[src/rtl/mfsk_demodulator.sv]
// MFSK demodulator: counts hysteresis zero crossings over a fixed window of valid
// samples, decides the tone index and serialises the symbol MSB first.
module mfsk_demodulator #(
  parameter int ADC_W   = 14,
  parameter int SYM_LEN = 1024,
  parameter int HYST    = 256
) (
  input  logic                    clk,
  input  logic                    reset,
  input  logic signed [ADC_W-1:0] adc_in,
  input  logic                    sample_valid,
  input  logic                    enable,
  input  logic [1:0]              mode,
  output logic [3:0]              sym_data,
  output logic                    sym_valid,
  output logic                    data_out,
  output logic                    bit_valid,
  output logic                    overrange,
  output logic                    no_signal
);

  localparam int CNT_W = $clog2(SYM_LEN);
  localparam int C_W   = CNT_W + 1;
  localparam int RAW_W = C_W - 1;

  localparam logic [CNT_W-1:0]        LAST_IDX = CNT_W'(SYM_LEN - 1);
  localparam logic signed [ADC_W-1:0] HYST_HI  = ADC_W'(HYST);
  localparam logic signed [ADC_W-1:0] HYST_LO  = ADC_W'(-HYST);

  typedef enum logic [1:0] {
    S_IDLE   = 2'd0,
    S_ACQ    = 2'd1,
    S_DECIDE = 2'd2
  } state_t;

  typedef enum logic [1:0] {
    H_UNK = 2'd0,
    H_POS = 2'd1,
    H_NEG = 2'd2
  } hyst_t;

  // Values strictly inside the band keep the previous polarity.
  function automatic hyst_t hyst_step(input hyst_t cur, input logic signed [ADC_W-1:0] x);
    if (x >= HYST_HI) begin
      return H_POS;
    end else if (x <= HYST_LO) begin
      return H_NEG;
    end else begin
      return cur;
    end
  endfunction

  state_t           state_r;
  logic [1:0]       mode_r;
  logic [CNT_W-1:0] cnt_r;
  logic [C_W-1:0]   cross_r;
  hyst_t            hyst_r;
  logic [3:0]       sym_data_r;
  logic             sym_valid_r;
  logic             overrange_r;
  logic             no_signal_r;
  logic             data_out_r;
  logic             bit_valid_r;
  logic [3:0]       ser_sym_r;
  logic [1:0]       ser_idx_r;

  hyst_t            base_hyst_s;
  logic [C_W-1:0]   base_cross_s;
  logic [CNT_W-1:0] base_cnt_s;
  hyst_t            upd_hyst_s;
  logic [C_W-1:0]   upd_cross_s;
  logic [CNT_W-1:0] upd_cnt_s;
  logic             crossing_s;
  logic             last_s;
  logic             dec_fire_s;
  logic [3:0]       m_max_s;
  logic [RAW_W-1:0] raw_s;
  logic [3:0]       dec_sym_s;
  logic             dec_ovr_s;
  logic             dec_nosig_s;
  logic [1:0]       ser_next_idx_s;

  // Window accumulators after applying this cycle's sample; a new window starts from scratch.
  always_comb begin
    base_hyst_s  = H_UNK;
    base_cross_s = '0;
    base_cnt_s   = '0;
    if (state_r == S_ACQ) begin
      base_hyst_s  = hyst_r;
      base_cross_s = cross_r;
      base_cnt_s   = cnt_r;
    end else begin
      base_hyst_s  = H_UNK;
      base_cross_s = '0;
      base_cnt_s   = '0;
    end

    upd_hyst_s  = base_hyst_s;
    upd_cross_s = base_cross_s;
    upd_cnt_s   = base_cnt_s;
    crossing_s  = 1'b0;
    if (sample_valid) begin
      upd_hyst_s = hyst_step(base_hyst_s, adc_in);
      upd_cnt_s  = base_cnt_s + CNT_W'(1);
      crossing_s = ((base_hyst_s == H_POS) && (upd_hyst_s == H_NEG)) ||
                   ((base_hyst_s == H_NEG) && (upd_hyst_s == H_POS));
      if (crossing_s && (base_cross_s != {C_W{1'b1}})) begin
        upd_cross_s = base_cross_s + C_W'(1);
      end else begin
        upd_cross_s = base_cross_s;
      end
    end else begin
      upd_hyst_s  = base_hyst_s;
      upd_cross_s = base_cross_s;
      upd_cnt_s   = base_cnt_s;
    end

    last_s     = (state_r == S_ACQ) && sample_valid && (cnt_r == LAST_IDX);
    dec_fire_s = last_s && enable;
  end

  // Symbol decision from the crossing count including the final sample.
  always_comb begin
    case (mode_r)
      2'b00:   m_max_s = 4'd1;
      2'b01:   m_max_s = 4'd3;
      2'b10:   m_max_s = 4'd7;
      default: m_max_s = 4'd15;
    endcase
    raw_s       = upd_cross_s[C_W-1:1];
    dec_sym_s   = 4'd0;
    dec_ovr_s   = 1'b0;
    dec_nosig_s = 1'b0;
    if (upd_hyst_s == H_UNK) begin
      dec_sym_s   = 4'd0;
      dec_ovr_s   = 1'b0;
      dec_nosig_s = 1'b1;
    end else if (raw_s > RAW_W'(m_max_s)) begin
      dec_sym_s = m_max_s;
      dec_ovr_s = 1'b1;
    end else begin
      dec_sym_s = raw_s[3:0];
      dec_ovr_s = 1'b0;
    end
    ser_next_idx_s = ser_idx_r - 2'd1;
  end

  // Window control FSM and registered decision outputs.
  always_ff @(posedge clk or negedge reset) begin
    if (!reset) begin
      state_r     <= S_IDLE;
      mode_r      <= 2'd0;
      cnt_r       <= '0;
      cross_r     <= '0;
      hyst_r      <= H_UNK;
      sym_data_r  <= 4'd0;
      sym_valid_r <= 1'b0;
      overrange_r <= 1'b0;
      no_signal_r <= 1'b0;
    end else begin
      sym_valid_r <= 1'b0;
      case (state_r)
        S_IDLE, S_DECIDE: begin
          if (enable) begin
            state_r <= S_ACQ;
            mode_r  <= mode;
            cnt_r   <= upd_cnt_s;
            cross_r <= upd_cross_s;
            hyst_r  <= upd_hyst_s;
          end else begin
            state_r <= S_IDLE;
            cnt_r   <= '0;
            cross_r <= '0;
            hyst_r  <= H_UNK;
          end
        end
        S_ACQ: begin
          if (!enable) begin
            state_r <= S_IDLE;
            cnt_r   <= '0;
            cross_r <= '0;
            hyst_r  <= H_UNK;
          end else if (last_s) begin
            state_r     <= S_DECIDE;
            cnt_r       <= '0;
            cross_r     <= '0;
            hyst_r      <= H_UNK;
            sym_data_r  <= dec_sym_s;
            overrange_r <= dec_ovr_s;
            no_signal_r <= dec_nosig_s;
            sym_valid_r <= 1'b1;
          end else begin
            cnt_r   <= upd_cnt_s;
            cross_r <= upd_cross_s;
            hyst_r  <= upd_hyst_s;
          end
        end
        default: begin
          state_r <= S_IDLE;
          cnt_r   <= '0;
          cross_r <= '0;
          hyst_r  <= H_UNK;
        end
      endcase
    end
  end

  // Serialiser: runs to completion independent of enable; index mode_r equals B-1.
  always_ff @(posedge clk or negedge reset) begin
    if (!reset) begin
      bit_valid_r <= 1'b0;
      data_out_r  <= 1'b0;
      ser_sym_r   <= 4'd0;
      ser_idx_r   <= 2'd0;
    end else if (dec_fire_s) begin
      bit_valid_r <= 1'b1;
      data_out_r  <= dec_sym_s[mode_r];
      ser_sym_r   <= dec_sym_s;
      ser_idx_r   <= mode_r;
    end else if (bit_valid_r && (ser_idx_r != 2'd0)) begin
      bit_valid_r <= 1'b1;
      data_out_r  <= ser_sym_r[ser_next_idx_s];
      ser_idx_r   <= ser_next_idx_s;
    end else begin
      bit_valid_r <= 1'b0;
      data_out_r  <= 1'b0;
      ser_idx_r   <= 2'd0;
    end
  end

  assign sym_data  = sym_data_r;
  assign sym_valid = sym_valid_r;
  assign overrange = overrange_r;
  assign no_signal = no_signal_r;
  assign data_out  = data_out_r;
  assign bit_valid = bit_valid_r;

endmodule

[config.mk]
export PLATFORM = ihp-sg13g2
export DESIGN_NAME = mfsk_demodulator
export DESIGN_NICKNAME = d
export VERILOG_FILES = /design/src/rtl/mfsk_demodulator.sv
export SDC_FILE = /design/constraint.sdc
export NUM_CORES = 1
export LEC_CHECK = 0
export ABC_CLOCK_PERIOD_IN_PS = 2300
export BUFFER_PORTS_ARGS = -buffer_cell sg13g2_buf_2
export CAP_MARGIN = 20
export CORE_ASPECT_RATIO = 1.1
export CORE_MARGIN = 20
export CORE_UTILIZATION = 50
export DETAILED_ROUTE_END_ITERATION = 6
export PLACE_DENSITY_LB_ADDON = 0.25
export SYNTH_ARGS = -nofsm -noshare
export SYNTH_HDL_FRONTEND = slang
export SYNTH_SLANG_ARGS = --single-unit
[constraint.sdc]
create_clock -name clk -period 2.3 [get_ports clk]
set_clock_uncertainty 0.15 [all_clocks]
set_input_delay 0.23 -clock clk [delete_from_list [all_inputs] [get_ports clk]]
set_output_delay 0.23 -clock clk [all_outputs]
set_load 0.01 [all_outputs]
==> results of run 1 <==
==> placed cells by master (no fill, tap or decap) <==
cell	n
sg13g2_dfrbpq_1	38
sg13g2_nand2_1	35
sg13g2_buf_2	28
sg13g2_nor2_1	22
sg13g2_o21ai_1	18
sg13g2_nand3_1	14
sg13g2_inv_1	14
sg13g2_buf_1	14
sg13g2_a21oi_1	12
sg13g2_xnor2_1	10
sg13g2_buf_4	9
sg13g2_a221oi_1	8
sg13g2_xor2_1	7
sg13g2_nor2b_1	6
sg13g2_nand4_1	6
sg13g2_and2_1	5
sg13g2_nor3_1	5
sg13g2_nand2b_1	4
sg13g2_and4_1	4
sg13g2_or2_1	4
sg13g2_a22oi_1	3
sg13g2_nor4_1	3
sg13g2_a21o_1	3
sg13g2_nand3b_1	2
sg13g2_mux2_1	2
sg13g2_dlygate4sd3_1	2
sg13g2_nor2b_2	1
sg13g2_and3_2	1
sg13g2_nor4_2	1
sg13g2_or4_1	1
sg13g2_or3_1	1
sg13g2_and3_1	1
==> how the worst max path moves through the flow <==
stage | slack, ps | from | depth (start not counted) | end
6_report | 330 | cross_r[2] | 7 | sym_data[1]
5_1_grt | 240 | cross_r[2] | 7 | ser_sym_r[0]
4_1_cts | 360 | cross_r[2] | 7 | sym_data[1]
3_5_place_dp | 230 | sample_valid | 9 | sym_data[1]
3_3_place_gp | 280 | adc_in[2] | 9 | sym_data[1]
2_1_floorplan | 510 | adc_in[2] | 8 | sym_data[1]
==> cell type report <==
type | count | share of cell area (%)
clock buffer | 9 | 3.091
clock inverter | 2 | 0.2576
inverter | 12 | 1.546
multi-input combinational | 179 | 41.86
sequential | 38 | 44.05
timing repair buffer | 44 | 9.188
==> cell usage after synthesis (all sizes together) <==
| cell type | count | area [µm²] |
|---|---|---|
| a21o | 3 | 38.10 |
| a21oi | 12 | 108.9 |
| a221oi | 8 | 116.1 |
| a22oi | 3 | 32.55 |
| and2 | 5 | 45.36 |
| and3 | 2 | 25.40 |
| and4 | 4 | 58.06 |
| buf | 5 | 52.62 |
| dfrbpq | 38 | 1862 |
| inv | 12 | 65.32 |
| mux2 | 2 | 36.29 |
| nand2 | 35 | 254.0 |
| nand2b | 4 | 36.29 |
| nand3 | 14 | 127.0 |
| nand3b | 2 | 25.40 |
| nand4 | 6 | 65.32 |
| nor2 | 22 | 159.7 |
| nor2b | 7 | 67.13 |
| nor3 | 5 | 45.36 |
| nor4 | 4 | 54.43 |
| o21ai | 18 | 163.3 |
| or2 | 4 | 36.29 |
| or3 | 1 | 12.70 |
| or4 | 1 | 14.52 |
| xnor2 | 10 | 145.2 |
| xor2 | 7 | 101.6 |
==> cell families after synthesis <==
kind of cell	after synthesis	share of synthesized area, %
flip-flops	38	49.66
multiplexers	2	0.9681
AND/OR/NAND/NOR	116	27.40
AO/OA/AOI/OAI	44	12.24
buffers and inverters	17	3.146
XOR/XNOR	17	6.583
==> power groups by stage <==
stage / registers (mW) / clock network [mW] / logic (mW)
2_1_floorplan: 0.915 / 0 / 0.0279
3_3_place_gp: 0.916 / 0 / 0.0594
3_5_place_dp: 0.916 / 0 / 0.0604
4_1_cts: 0.905 / 0.301 / 0.0616
5_1_grt: 0.905 / 0.325 / 0.0695
6_report: 0.906 / 0.291 / 0.0621
==> metrics by stage <==
step | setup WS, ps | utilization [%] | hold WS, ps | cells
after detailed placement | 231.0 | 56.78 | 131.6 | 271
after CTS | 360.4 | 58.99 | 0.2351 | 283
after global placement | 283.1 | 56.78 | 124.4 | 271
after floorplan | 506.3 | - | 128.7 | 234
final | 329.4 | 59.22 | 39.28 | 284
after global routing | 235.1 | 59.22 | 17.01 | 284
==> sequential cells by signal, indices dropped and copies added (netlist names) <==
register   count
mode_r         2
ser_idx_r      2
hyst_r         2
cnt_r         10
ser_sym_r      1
state_r        2
overrange      1
sym_valid      1
no_signal      1
sym_data       3
data_out       1
bit_valid      1
cross_r       11
==> layer usage <==
layer / GRT usage, % / vias up / share of wire, %
Metal2: 16.07 / 791 / 56
Metal5: 0 / - / 0.34
Metal4: 0 / 2 / 4.3
Metal3: 8.276 / 48 / 40
Metal1: - / 945 / -
==> reports/qor_table.md, run 1 <==
| Parameter | Value | Unit |
|---|---|---|
| VDD IR-drop max | 1933 | µV |
| Logic gate share of total power | 4.9 | % |
| Number of global-route vias before repair | 1780 | - |
| Total of cells resized after clock tree synthesis | 0 | - |
| Buffers & Inverters on Critical Path | 0 | - |
| Effective utilization at floorplan | 52.53 | % |
| Post-CTS setup-driven buffer insertion count | 0 | - |
| Biggest cell delay along the critical path | 350 | ps |
| Switching power total | 0.1883 | mW |
| Sort of element at the end of the critical path | register | - |
| Drt wl/cell | 22.83 | µm |
| Amount of wire on Metal3 after detailed routing | 2565 | µm |
| Portion of the clock cycle consumed by the worst path in the final layout | 85.68 | % |
| Maximum count of clock buffers along a single path | 2 | - |
| Register bit total from synthesis | 38 | - |
| First DRT Iteration DRCs | 102 | - |
| Total routing resource utilization after global routing | 5.825 | % |
| Post-layout minimum cycle time | 1971 | ps |
| DRC errors left | 0 | - |
| Library cells used by synthesis | 30 | - |
| Worst path cell trace | and4_1 > and4_1 > a22oi_1 > a221oi_1 > a221oi_1 > mux2_1 > o21ai_1 | - |
| Crit path max-delay family | compound AO/OA/AOI/OAI gates | - |
| Inserted Diodes | 0 | - |
| Routed length on Metal2 | 3618 | µm |
| CTS H-tree lvls | 3 | - |
| Number of buffer cells added on primary ports | 28 | - |
| Fraction of layout cells with a size suffix above 1 | 14.08 | % |
| Count of inserted tapcells | 0 | - |
| Quantity of hold-fixing buffers added after cts | 1 | - |
| Horiz. Die Dim | 122.6 | µm |
| Peak clock frequency supported by timing | 507.5 | MHz |
| CTS root buf | sg13g2_buf_4 | - |
| Number of maximum-capacitance constraint violations | 0 | - |
| Worst path slowest cell | sg13g2_a221oi_1 | - |
| Register-to-Register Path Depth | 7 | - |
| Overall power of the completed layout | 1.259 | mW |
| Antenna Violating Nets Remaining | 0 | - |
| Layout filler cell count | 402 | - |
| CP Launch Type | register | - |
| Wire length of the first global-routing pass | 10530 | µm |
| Clock Latency Late Sink | 230 | ps |
| Area growth from synthesis to layout | 12.73 | % |
| Sum of overflow across all layers after global routing | 0 | - |
| Number of warnings issued by yosys | 1 | - |
| Num CTS Buffers | 9 | - |
| Setup TNS | 0 | ps |
| Final non-filler cell area | 4226 | µm² |
| Fraction of power consumed by the clock network | 23.1 | % |
| Count of final max-slew check failures | 0 | - |
| Final wirelength | 6483 | µm |
| Final HPWL DP | 5203 | µm |
| Total of endpoints with negative setup slack in the final report | 0 | - |
| Internal power | 1.070 | mW |
| Number of max-fanout violations in the final report | 0 | - |
| Sinks on the clock net | 38 | - |
| Std cell rows | 23 | - |
| Destination of the worst register-to-register timing path | sym_data[1] | - |
| Startpoint of the lowest-slack register-to-register path | cross_r[2] | - |
| Mapped Area | 3749 | µm² |
| Sequential Area | 1862 | µm² |
| Unrepaired setup endpoints after global routing | false | - |
| Type of the setup path with the least slack | reg -> reg | - |
| IO Pins | 29 | - |
| Nets@finish | 304 | - |
| Clock tree from TritonCTS | built | - |
| Register-to-register path setup slack | 330 | ps |
| Sequential cell area fraction in the yosys report | 49.66 | % |
| Final weighted congestion in routability-driven placement | 0.4805 | - |
| Area enclosed by the die boundary | 16030 | µm² |
| Peak fanout along the critical path | 7 | - |
| Number of detailed-route iterations in the first pass | 4 | - |
| Synth Area per Inst | 16.02 | µm² |
| Endpoints failing hold | 0 | - |
| Post-synthesis cell count | 234 | - |
| Height of the die | 130.8 | µm |
| Proportion of power drawn by flip-flops and latches | 72.0 | % |
| Hold WC Path Type | in -> async | - |
| Post-DR vias/cell | 6.289 | - |
| Headroom to the max-slew limit | 85.65 | % |
| Switching Fraction | 14.96 | % |
| Length of routed Metal4 wiring | 277 | µm |
| Antenna violations before repair | 0 | - |
| Nets in the synthesized netlist | 254 | - |
| Area of combinational cells with multiple inputs | 1769 | µm² |
| CTS clk-pin slew, worst paths | 40 | ps |
| Leakage power total | 195.9 | nW |
| Via count of the routed design | 1786 | - |
| Required time reported for the critical path endpoint | 2250 | ps |
| Maximum number of pins on one net before global-route repair | 9 | - |
| Placeable core region | 7136 | µm² |
| Result of the run | finished clean | - |
| Placed cell areas | 4052 | µm² |
| Crit path DAT | 1920 | ps |
| Tightest Pin Transition | 359.7 | ps |
| PD cells | 297.8 | nW/µm² |
Power figures use the tool's default switching activity.
==> inputs of run 2 (changes only) <==
ABC_CLOCK_PERIOD_IN_PS = 1800   (was 2300)
clock period = 1.8 ns   (was 2.3 ns; I/O delays follow)
==> run 2 against run 1 <==
Net effect: register-to-register slack worse by 230 ps; via count up 0.56%; count of clock-buffer cells in the layout unchanged; hold slack better by 3.9 ps; design area up 4.7%; first-iteration DRC count down 0.98%; combinational power up 34%; flip-flop and latch count unchanged; critical path depth up 2.
==> reports/qor_table.md, run 2 (synthesis gave the netlist of run 1 again) <==
| Parameter | Value | Unit | vs previous |
|---|---|---|---|
| CTS H-tree lvls | 3 | - | unchanged |
| Fraction of layout cells with a size suffix above 1 | 15.96 | % | +1.9 points |
| Num CTS Buffers | 9 | - | unchanged |
| Total routing resource utilization after global routing | 5.781 | % | -0.044 points |
| Via count of the routed design | 1796 | - | +0.56% |
| Total of endpoints with negative setup slack in the final report | 0 | - | unchanged |
| Clock tree from TritonCTS | built | - |  |
| Number of detailed-route iterations in the first pass | 4 | - | unchanged |
| Sinks on the clock net | 38 | - | unchanged |
| Maximum number of pins on one net before global-route repair | 9 | - | unchanged |
| CTS clk-pin slew, worst paths | 40 | ps | about the same |
| Result of the run | finished clean | - |  |
| Placed cell areas | 4200 | µm² | +3.7% |
| Count of final max-slew check failures | 0 | - | unchanged |
| Required time reported for the critical path endpoint | 1740 | ps | -510 ps |
| Final instance count without filler cells | 307 | - | +8.1% |
| Pre-CTS WS | -3.193 | ps | -234.2 ps |
| Top library cells by usage in the layout, fill and taps aside | 35 x sg13g2_nand2_1, 34 x sg13g2_dfrbpq_1, 32 x sg13g2_buf_1 | - |  |
| Nets@finish | 327 | - | +7.6% |
| Number of flip-flops under the largest register name | 11 | - | unchanged |
| Register-to-Register Path Depth | 9 | - | +2 |
| Peak clock frequency supported by timing | 587.5 | MHz | +16% |
| Overall power of the completed layout | 1.615 | mW | +28% |
| Effective utilization at floorplan | 52.53 | % | unchanged |
| Number of global-route vias before repair | 1787 | - | +0.39% |
| Register bank with the most flops | cross_r | - |  |
| Maximum count of clock buffers along a single path | 2 | - | unchanged |
| Area enclosed by the die boundary | 16030 | µm² | unchanged |
| Post-layout minimum cycle time | 1702 | ps | -268.5 ps |
| Layout filler cell count | 393 | - | -2.2% |
| Crit path DAT | 1650 | ps | -270 ps |
| Clock Latency Late Sink | 230 | ps | about the same |
| Placeable core region | 7136 | µm² | unchanged |
| Final weighted congestion in routability-driven placement | 0.4808 | - | about the same |
| Headroom to the max-slew limit | 89.13 | % | +3.5 points |
| Wire length of the first global-routing pass | 10530 | µm | about the same |
| Portion of the clock cycle consumed by the worst path in the final layout | 94.56 | % | +8.9 points |
| Number of maximum-capacitance constraint violations | 0 | - | unchanged |
| Most common cell after layout, fill and taps aside | sg13g2_nand2_1 | - |  |
| CP Launch Type | register | - |  |
| Antenna violations before repair | 0 | - | unchanged |
| Endpoints failing hold | 0 | - | unchanged |
| Utilization after layout | 61.99 | % | +2.8 points |
| PnR worst setup slack | 97.90 | ps | -231.5 ps |
| Final wirelength | 6612 | µm | +2.0% |
| Count of inserted tapcells | 0 | - | unchanged |
| VDD IR-drop max | 3640 | µV | +88% |
| Placed Cells incl. Taps | 290 | - | +7.0% |
| Sort of element at the end of the critical path | register | - |  |
| Std cell rows | 23 | - | unchanged |
| Tightest Pin Transition | 272.6 | ps | -87.14 ps |
| Area of combinational cells with multiple inputs | 1771 | µm² | +0.10% |
| Antenna Violating Nets Remaining | 0 | - | unchanged |
| Horiz. Die Dim | 122.6 | µm | unchanged |
| Area growth from synthesis to layout | 18.01 | % |  |
| Sequential Area | 1869 | µm² | +0.39% |
| PD cells | 365.2 | nW/µm² | +23% |
| Height of the die | 130.8 | µm | unchanged |
| IO Pins | 29 | - | unchanged |
| Type of the setup path with the least slack | reg -> reg | - |  |
| Inserted Diodes | 0 | - | unchanged |
| Final non-filler cell area | 4424 | µm² | +4.7% |
| Post-DR vias/cell | 5.850 | - | -7.0% |
| Leakage power total | 186.4 | nW | -4.8% |
| Peak fanout along the critical path | 4 | - | -3 |
| Hold WC Path Type | in -> async | - |  |
| Drt wl/cell | 21.54 | µm | -5.7% |
| Sum of overflow across all layers after global routing | 0 | - | unchanged |
| Number of buffer cells added on primary ports | 28 | - | unchanged |
| First DRT Iteration DRCs | 101 | - | -0.98% |
| Number of max-fanout violations in the final report | 0 | - | unchanged |
| CTS root buf | sg13g2_buf_4 | - |  |
| DRC errors left | 0 | - | unchanged |
| Final HPWL DP | 5226 | µm | +0.44% |
==> run 2: layout make-up <==
| cell class | instances | share of cell area, % |
|---|---|---|
| inverters | 12 | 1.477 |
| repair buffers | 67 | 13.04 |
| flip-flops and latches | 38 | 42.25 |
| clock inverters | 2 | 0.2461 |
| multi-input cells | 179 | 40.03 |
| clock buffers | 9 | 2.953 |
==> run 2: path summary, 6_finish.rpt <==
check                           startpoint           to  slack, ps
max in group asynchronous            reset  cross_r[10]       1170
worst max-delay path            cross_r[8]  sym_data[1]        100
min in group clk                adc_in[13]    hyst_r[1]         50
worst max register to register  cross_r[8]  sym_data[1]        100
worst min register to register   overrange    overrange        140
worst min-delay path                 reset     cnt_r[4]         40
==> run 2: power breakdown <==
group / switching, mW / internal (mW)
Sequential: 0.00802 / 1.15
Combinational: 0.0498 / 0.0335
Clock: 0.185 / 0.186
Total: 0.243 / 1.37
==> run 2: worst max-delay path, stage by stage (launching register included) <==
cell and delay [ps]:
sg13g2_dfrbpq_1 220, sg13g2_and4_1 190, sg13g2_and2_2 140, sg13g2_a221oi_1 110, sg13g2_buf_2 110, sg13g2_a21o_1 120, sg13g2_a221oi_1 160, sg13g2_buf_2 130
sg13g2_mux2_1 160, sg13g2_o21ai_1 70
==> run 2: stage by stage <==
step | hold WS (ps) | setup TNS (ps)
2_1_floorplan | 120.1 | 0
3_3_place_gp | 124.9 | 0
3_5_place_dp | 130.4 | -3.193
4_1_cts | 40.52 | 0
5_1_grt | 36.43 | -12.85
6_report | 43.23 | 0
==> run 2: per-layer routing <==
metal / wire length, µm / global-route usage [%] / part of all wire [%]
Metal2: 3966 / 15.98 / 60
Metal3: 2490 / 8.189 / 38
Metal4: 155 / 0 / 2.3
Metal5: 0 / 0 / 0
==> run 2: repair_timing <==
item | 4_1_cts | 5_1_grt
setup buffers | 0 | 3
hold buffers | 3 | 0
gates resized for setup | 0 | 6
endpoints found under the hold margin | 3 | 0
endpoints found under the setup margin | 0 | 4
==> inputs of run 3 (changes only) <==
ABC_CLOCK_PERIOD_IN_PS = 2000   (was 1800)
clock period = 2 ns   (was 1.8 ns; I/O delays follow)
==> run 3 against run 2 <==
Net effect: register-to-register slack gained 50 ps; critical path type unchanged; clock power is 9.1% lower; via count down 0.84%.
==> reports/qor_table.md, run 3 (synthesis gave the netlist of run 1 again) <==
| Parameter | Value | Unit | vs previous |
|---|---|---|---|
| Utilization after layout | 59.83 | % | -2.2 points |
| Count of inserted tapcells | 0 | - | unchanged |
| Pre-CTS WS | 94.20 | ps | +97.39 ps |
| Inserted Diodes | 0 | - | unchanged |
| Total routing resource utilization after global routing | 5.693 | % | -0.087 points |
| Wire length of the first global-routing pass | 10430 | µm | -0.96% |
| Maximum number of pins on one net before global-route repair | 9 | - | unchanged |
| Number of flip-flops under the largest register name | 11 | - | unchanged |
| Std cell rows | 23 | - | unchanged |
| Area growth from synthesis to layout | 13.89 | % |  |
| Final HPWL DP | 5094 | µm | -2.5% |
| Top library cells by usage in the layout, fill and taps aside | 38 x sg13g2_dfrbpq_1, 35 x sg13g2_nand2_1, 28 x sg13g2_buf_2 | - |  |
| Placeable core region | 7136 | µm² | unchanged |
| Crit path DAT | 1800 | ps | +150 ps |
| Worst path cell trace | and4_1 > and4_1 > a221oi_1 > buf_1 > a21o_1 > a221oi_1 > mux2_1 > o21ai_1 | - |  |
| Number of max-fanout violations in the final report | 0 | - | unchanged |
| Clock Latency Late Sink | 220 | ps | about the same |
| Number of maximum-capacitance constraint violations | 0 | - | unchanged |
| Biggest cell delay along the critical path | 250 | ps | +30 ps |
| Final wirelength | 6486 | µm | -1.9% |
| CTS H-tree lvls | 3 | - | unchanged |
| PnR worst setup slack | 149.1 | ps | +51.15 ps |
| Result of the run | finished clean | - |  |
| Via count of the routed design | 1781 | - | -0.84% |
| Total of endpoints with negative setup slack in the final report | 0 | - | unchanged |
| Final weighted congestion in routability-driven placement | 0.4817 | - | +0.19% |
| Register bank with the most flops | cross_r | - |  |
| Worst path slowest cell | sg13g2_and4_1 | - |  |
| Tightest Pin Transition | 288.0 | ps | +15.39 ps |
| Portion of the clock cycle consumed by the worst path in the final layout | 92.55 | % | -2.0 points |
| Layout filler cell count | 388 | - | -1.3% |
| Post-layout minimum cycle time | 1851 | ps | +148.9 ps |
| Fraction of layout cells with a size suffix above 1 | 13.79 | % | -2.2 points |
| Number of global-route vias before repair | 1732 | - | -3.1% |
| Peak fanout along the critical path | 6 | - | +2 |
| IO Pins | 29 | - | unchanged |
| CTS root buf | sg13g2_buf_4 | - |  |
| Leakage power total | 196.6 | nW | +5.4% |
| Total of cells resized after clock tree synthesis | 0 | - | unchanged |
| Required time reported for the critical path endpoint | 1950 | ps | +210 ps |
| Height of the die | 130.8 | µm | unchanged |
| Effective utilization at floorplan | 52.53 | % | unchanged |
| Number of detailed-route iterations in the first pass | 4 | - | unchanged |
| Most common cell after layout, fill and taps aside | sg13g2_dfrbpq_1 | - |  |
| Peak clock frequency supported by timing | 540.3 | MHz | -8.0% |
| Sum of overflow across all layers after global routing | 0 | - | unchanged |
| Count of final max-slew check failures | 0 | - | unchanged |
| VDD IR-drop max | 3444 | µV | -5.4% |
| Sort of element at the end of the critical path | register | - |  |
| CP Launch Type | register | - |  |
| Drt wl/cell | 22.37 | µm | +3.8% |
| CP Launch Point | cross_r[3] | - |  |
| Worst slack on hold paths | 16.47 | ps | -26.76 ps |
| Clock tree from TritonCTS | built | - |  |
| Headroom to the max-slew limit | 88.51 | % | -0.61 points |
| Horiz. Die Dim | 122.6 | µm | unchanged |
| Antenna Violating Nets Remaining | 0 | - | unchanged |
| Num CTS Buffers | 9 | - | unchanged |
| Startpoint of the lowest-slack register-to-register path | cross_r[3] | - |  |
| Maximum count of clock buffers along a single path | 2 | - | unchanged |
| Post-DR vias/cell | 6.141 | - | +5.0% |
| First DRT Iteration DRCs | 95 | - | -5.9% |
| Setup TNS | 0 | ps | unchanged |
| Number of buffer cells added on primary ports | 28 | - | unchanged |
| Endpoints failing hold | 0 | - | unchanged |
| CTS clk-pin slew, worst paths | 40 | ps | about the same |
| Antenna violations before repair | 0 | - | unchanged |
| Nets@finish | 310 | - | -5.2% |
| PD cells | 340.2 | nW/µm² | -6.8% |
| Type of the setup path with the least slack | reg -> reg | - |  |
| Unrepaired setup endpoints after global routing | false | - |  |
| Startpoint of the most critical hold path | enable | - |  |
| Hold WC Path Type | in -> reg | - |  |
| Sinks on the clock net | 38 | - | unchanged |
| DRC errors left | 0 | - | unchanged |
| Area enclosed by the die boundary | 16030 | µm² | unchanged |
[run 3: cell types whose count changed in the layout (fill, tap and decap cells not counted), sizes merged]
cell and change:
dlygate4sd3 -1, buf -16
[run 3: repair_timing]
item,in CTS,in global routing
setup buffers,0,0
hold buffers,2,0
endpoints found under the hold margin,2,0
[run 3: worst paths after layout]
kind,to,slack (ps),depth (start not counted)
worst min register to register,sym_data[3],130,2
max in group asynchronous,cross_r[6],1140,3
worst max register to register,sym_data[1],150,8
worst max-delay path,sym_data[1],150,8
min in group asynchronous,cnt_r[4],30,1
worst min-delay path,cnt_r[0],20,2
[run 3: routing by layer]
layer	GRT usage [%]	part of all wire [%]	vias up	wire (µm)
Metal1	-	-	969	-
Metal2	16.25	60	787	3897
Metal3	7.691	39	25	2505
Metal4	0	1.3	0	83
Metal5	0	0	-	0
[run 3: where the power goes]
| part | switching [mW] | total [mW] | internal, mW |
|---|---|---|---|
| combinational | 0.0452 | 0.0727 | 0.0275 |
| sequential | 0.00563 | 1.04 | 1.04 |
| clock | 0.171 | 0.338 | 0.168 |
[run 3: area by class of cell]
| cell class | instances | area [µm²] | area share (%) |
|---|---|---|---|
| clock buffer | 9 | 130.6 | 3.060 |
| inverter | 12 | 65.32 | 1.530 |
| timing repair buffer | 50 | 431.8 | 10.11 |
| clock inverter | 2 | 10.89 | 0.2550 |
| multi-input combinational | 179 | 1769 | 41.44 |
| sequential | 38 | 1862 | 43.60 |
[run 3: per-stage QoR]
stage / std cells / area [µm²] / power [mW]
floorplan: 234 / 3749 / 1.085
global placement: 277 / 4095 / 1.123
global route: 290 / 4269 / 1.493
detailed placement: 277 / 4095 / 1.124
finish: 290 / 4269 / 1.452
CTS: 290 / 4269 / 1.463
[run 3: critical path: cells and delay by family (launching register included)]
kind	cells	cell delay, ps
AO/OA/AOI/OAI	4	550
buffers and inverters	1	110
flip-flops	1	240
multiplexers	1	220
AND/OR/NAND/NOR	2	450
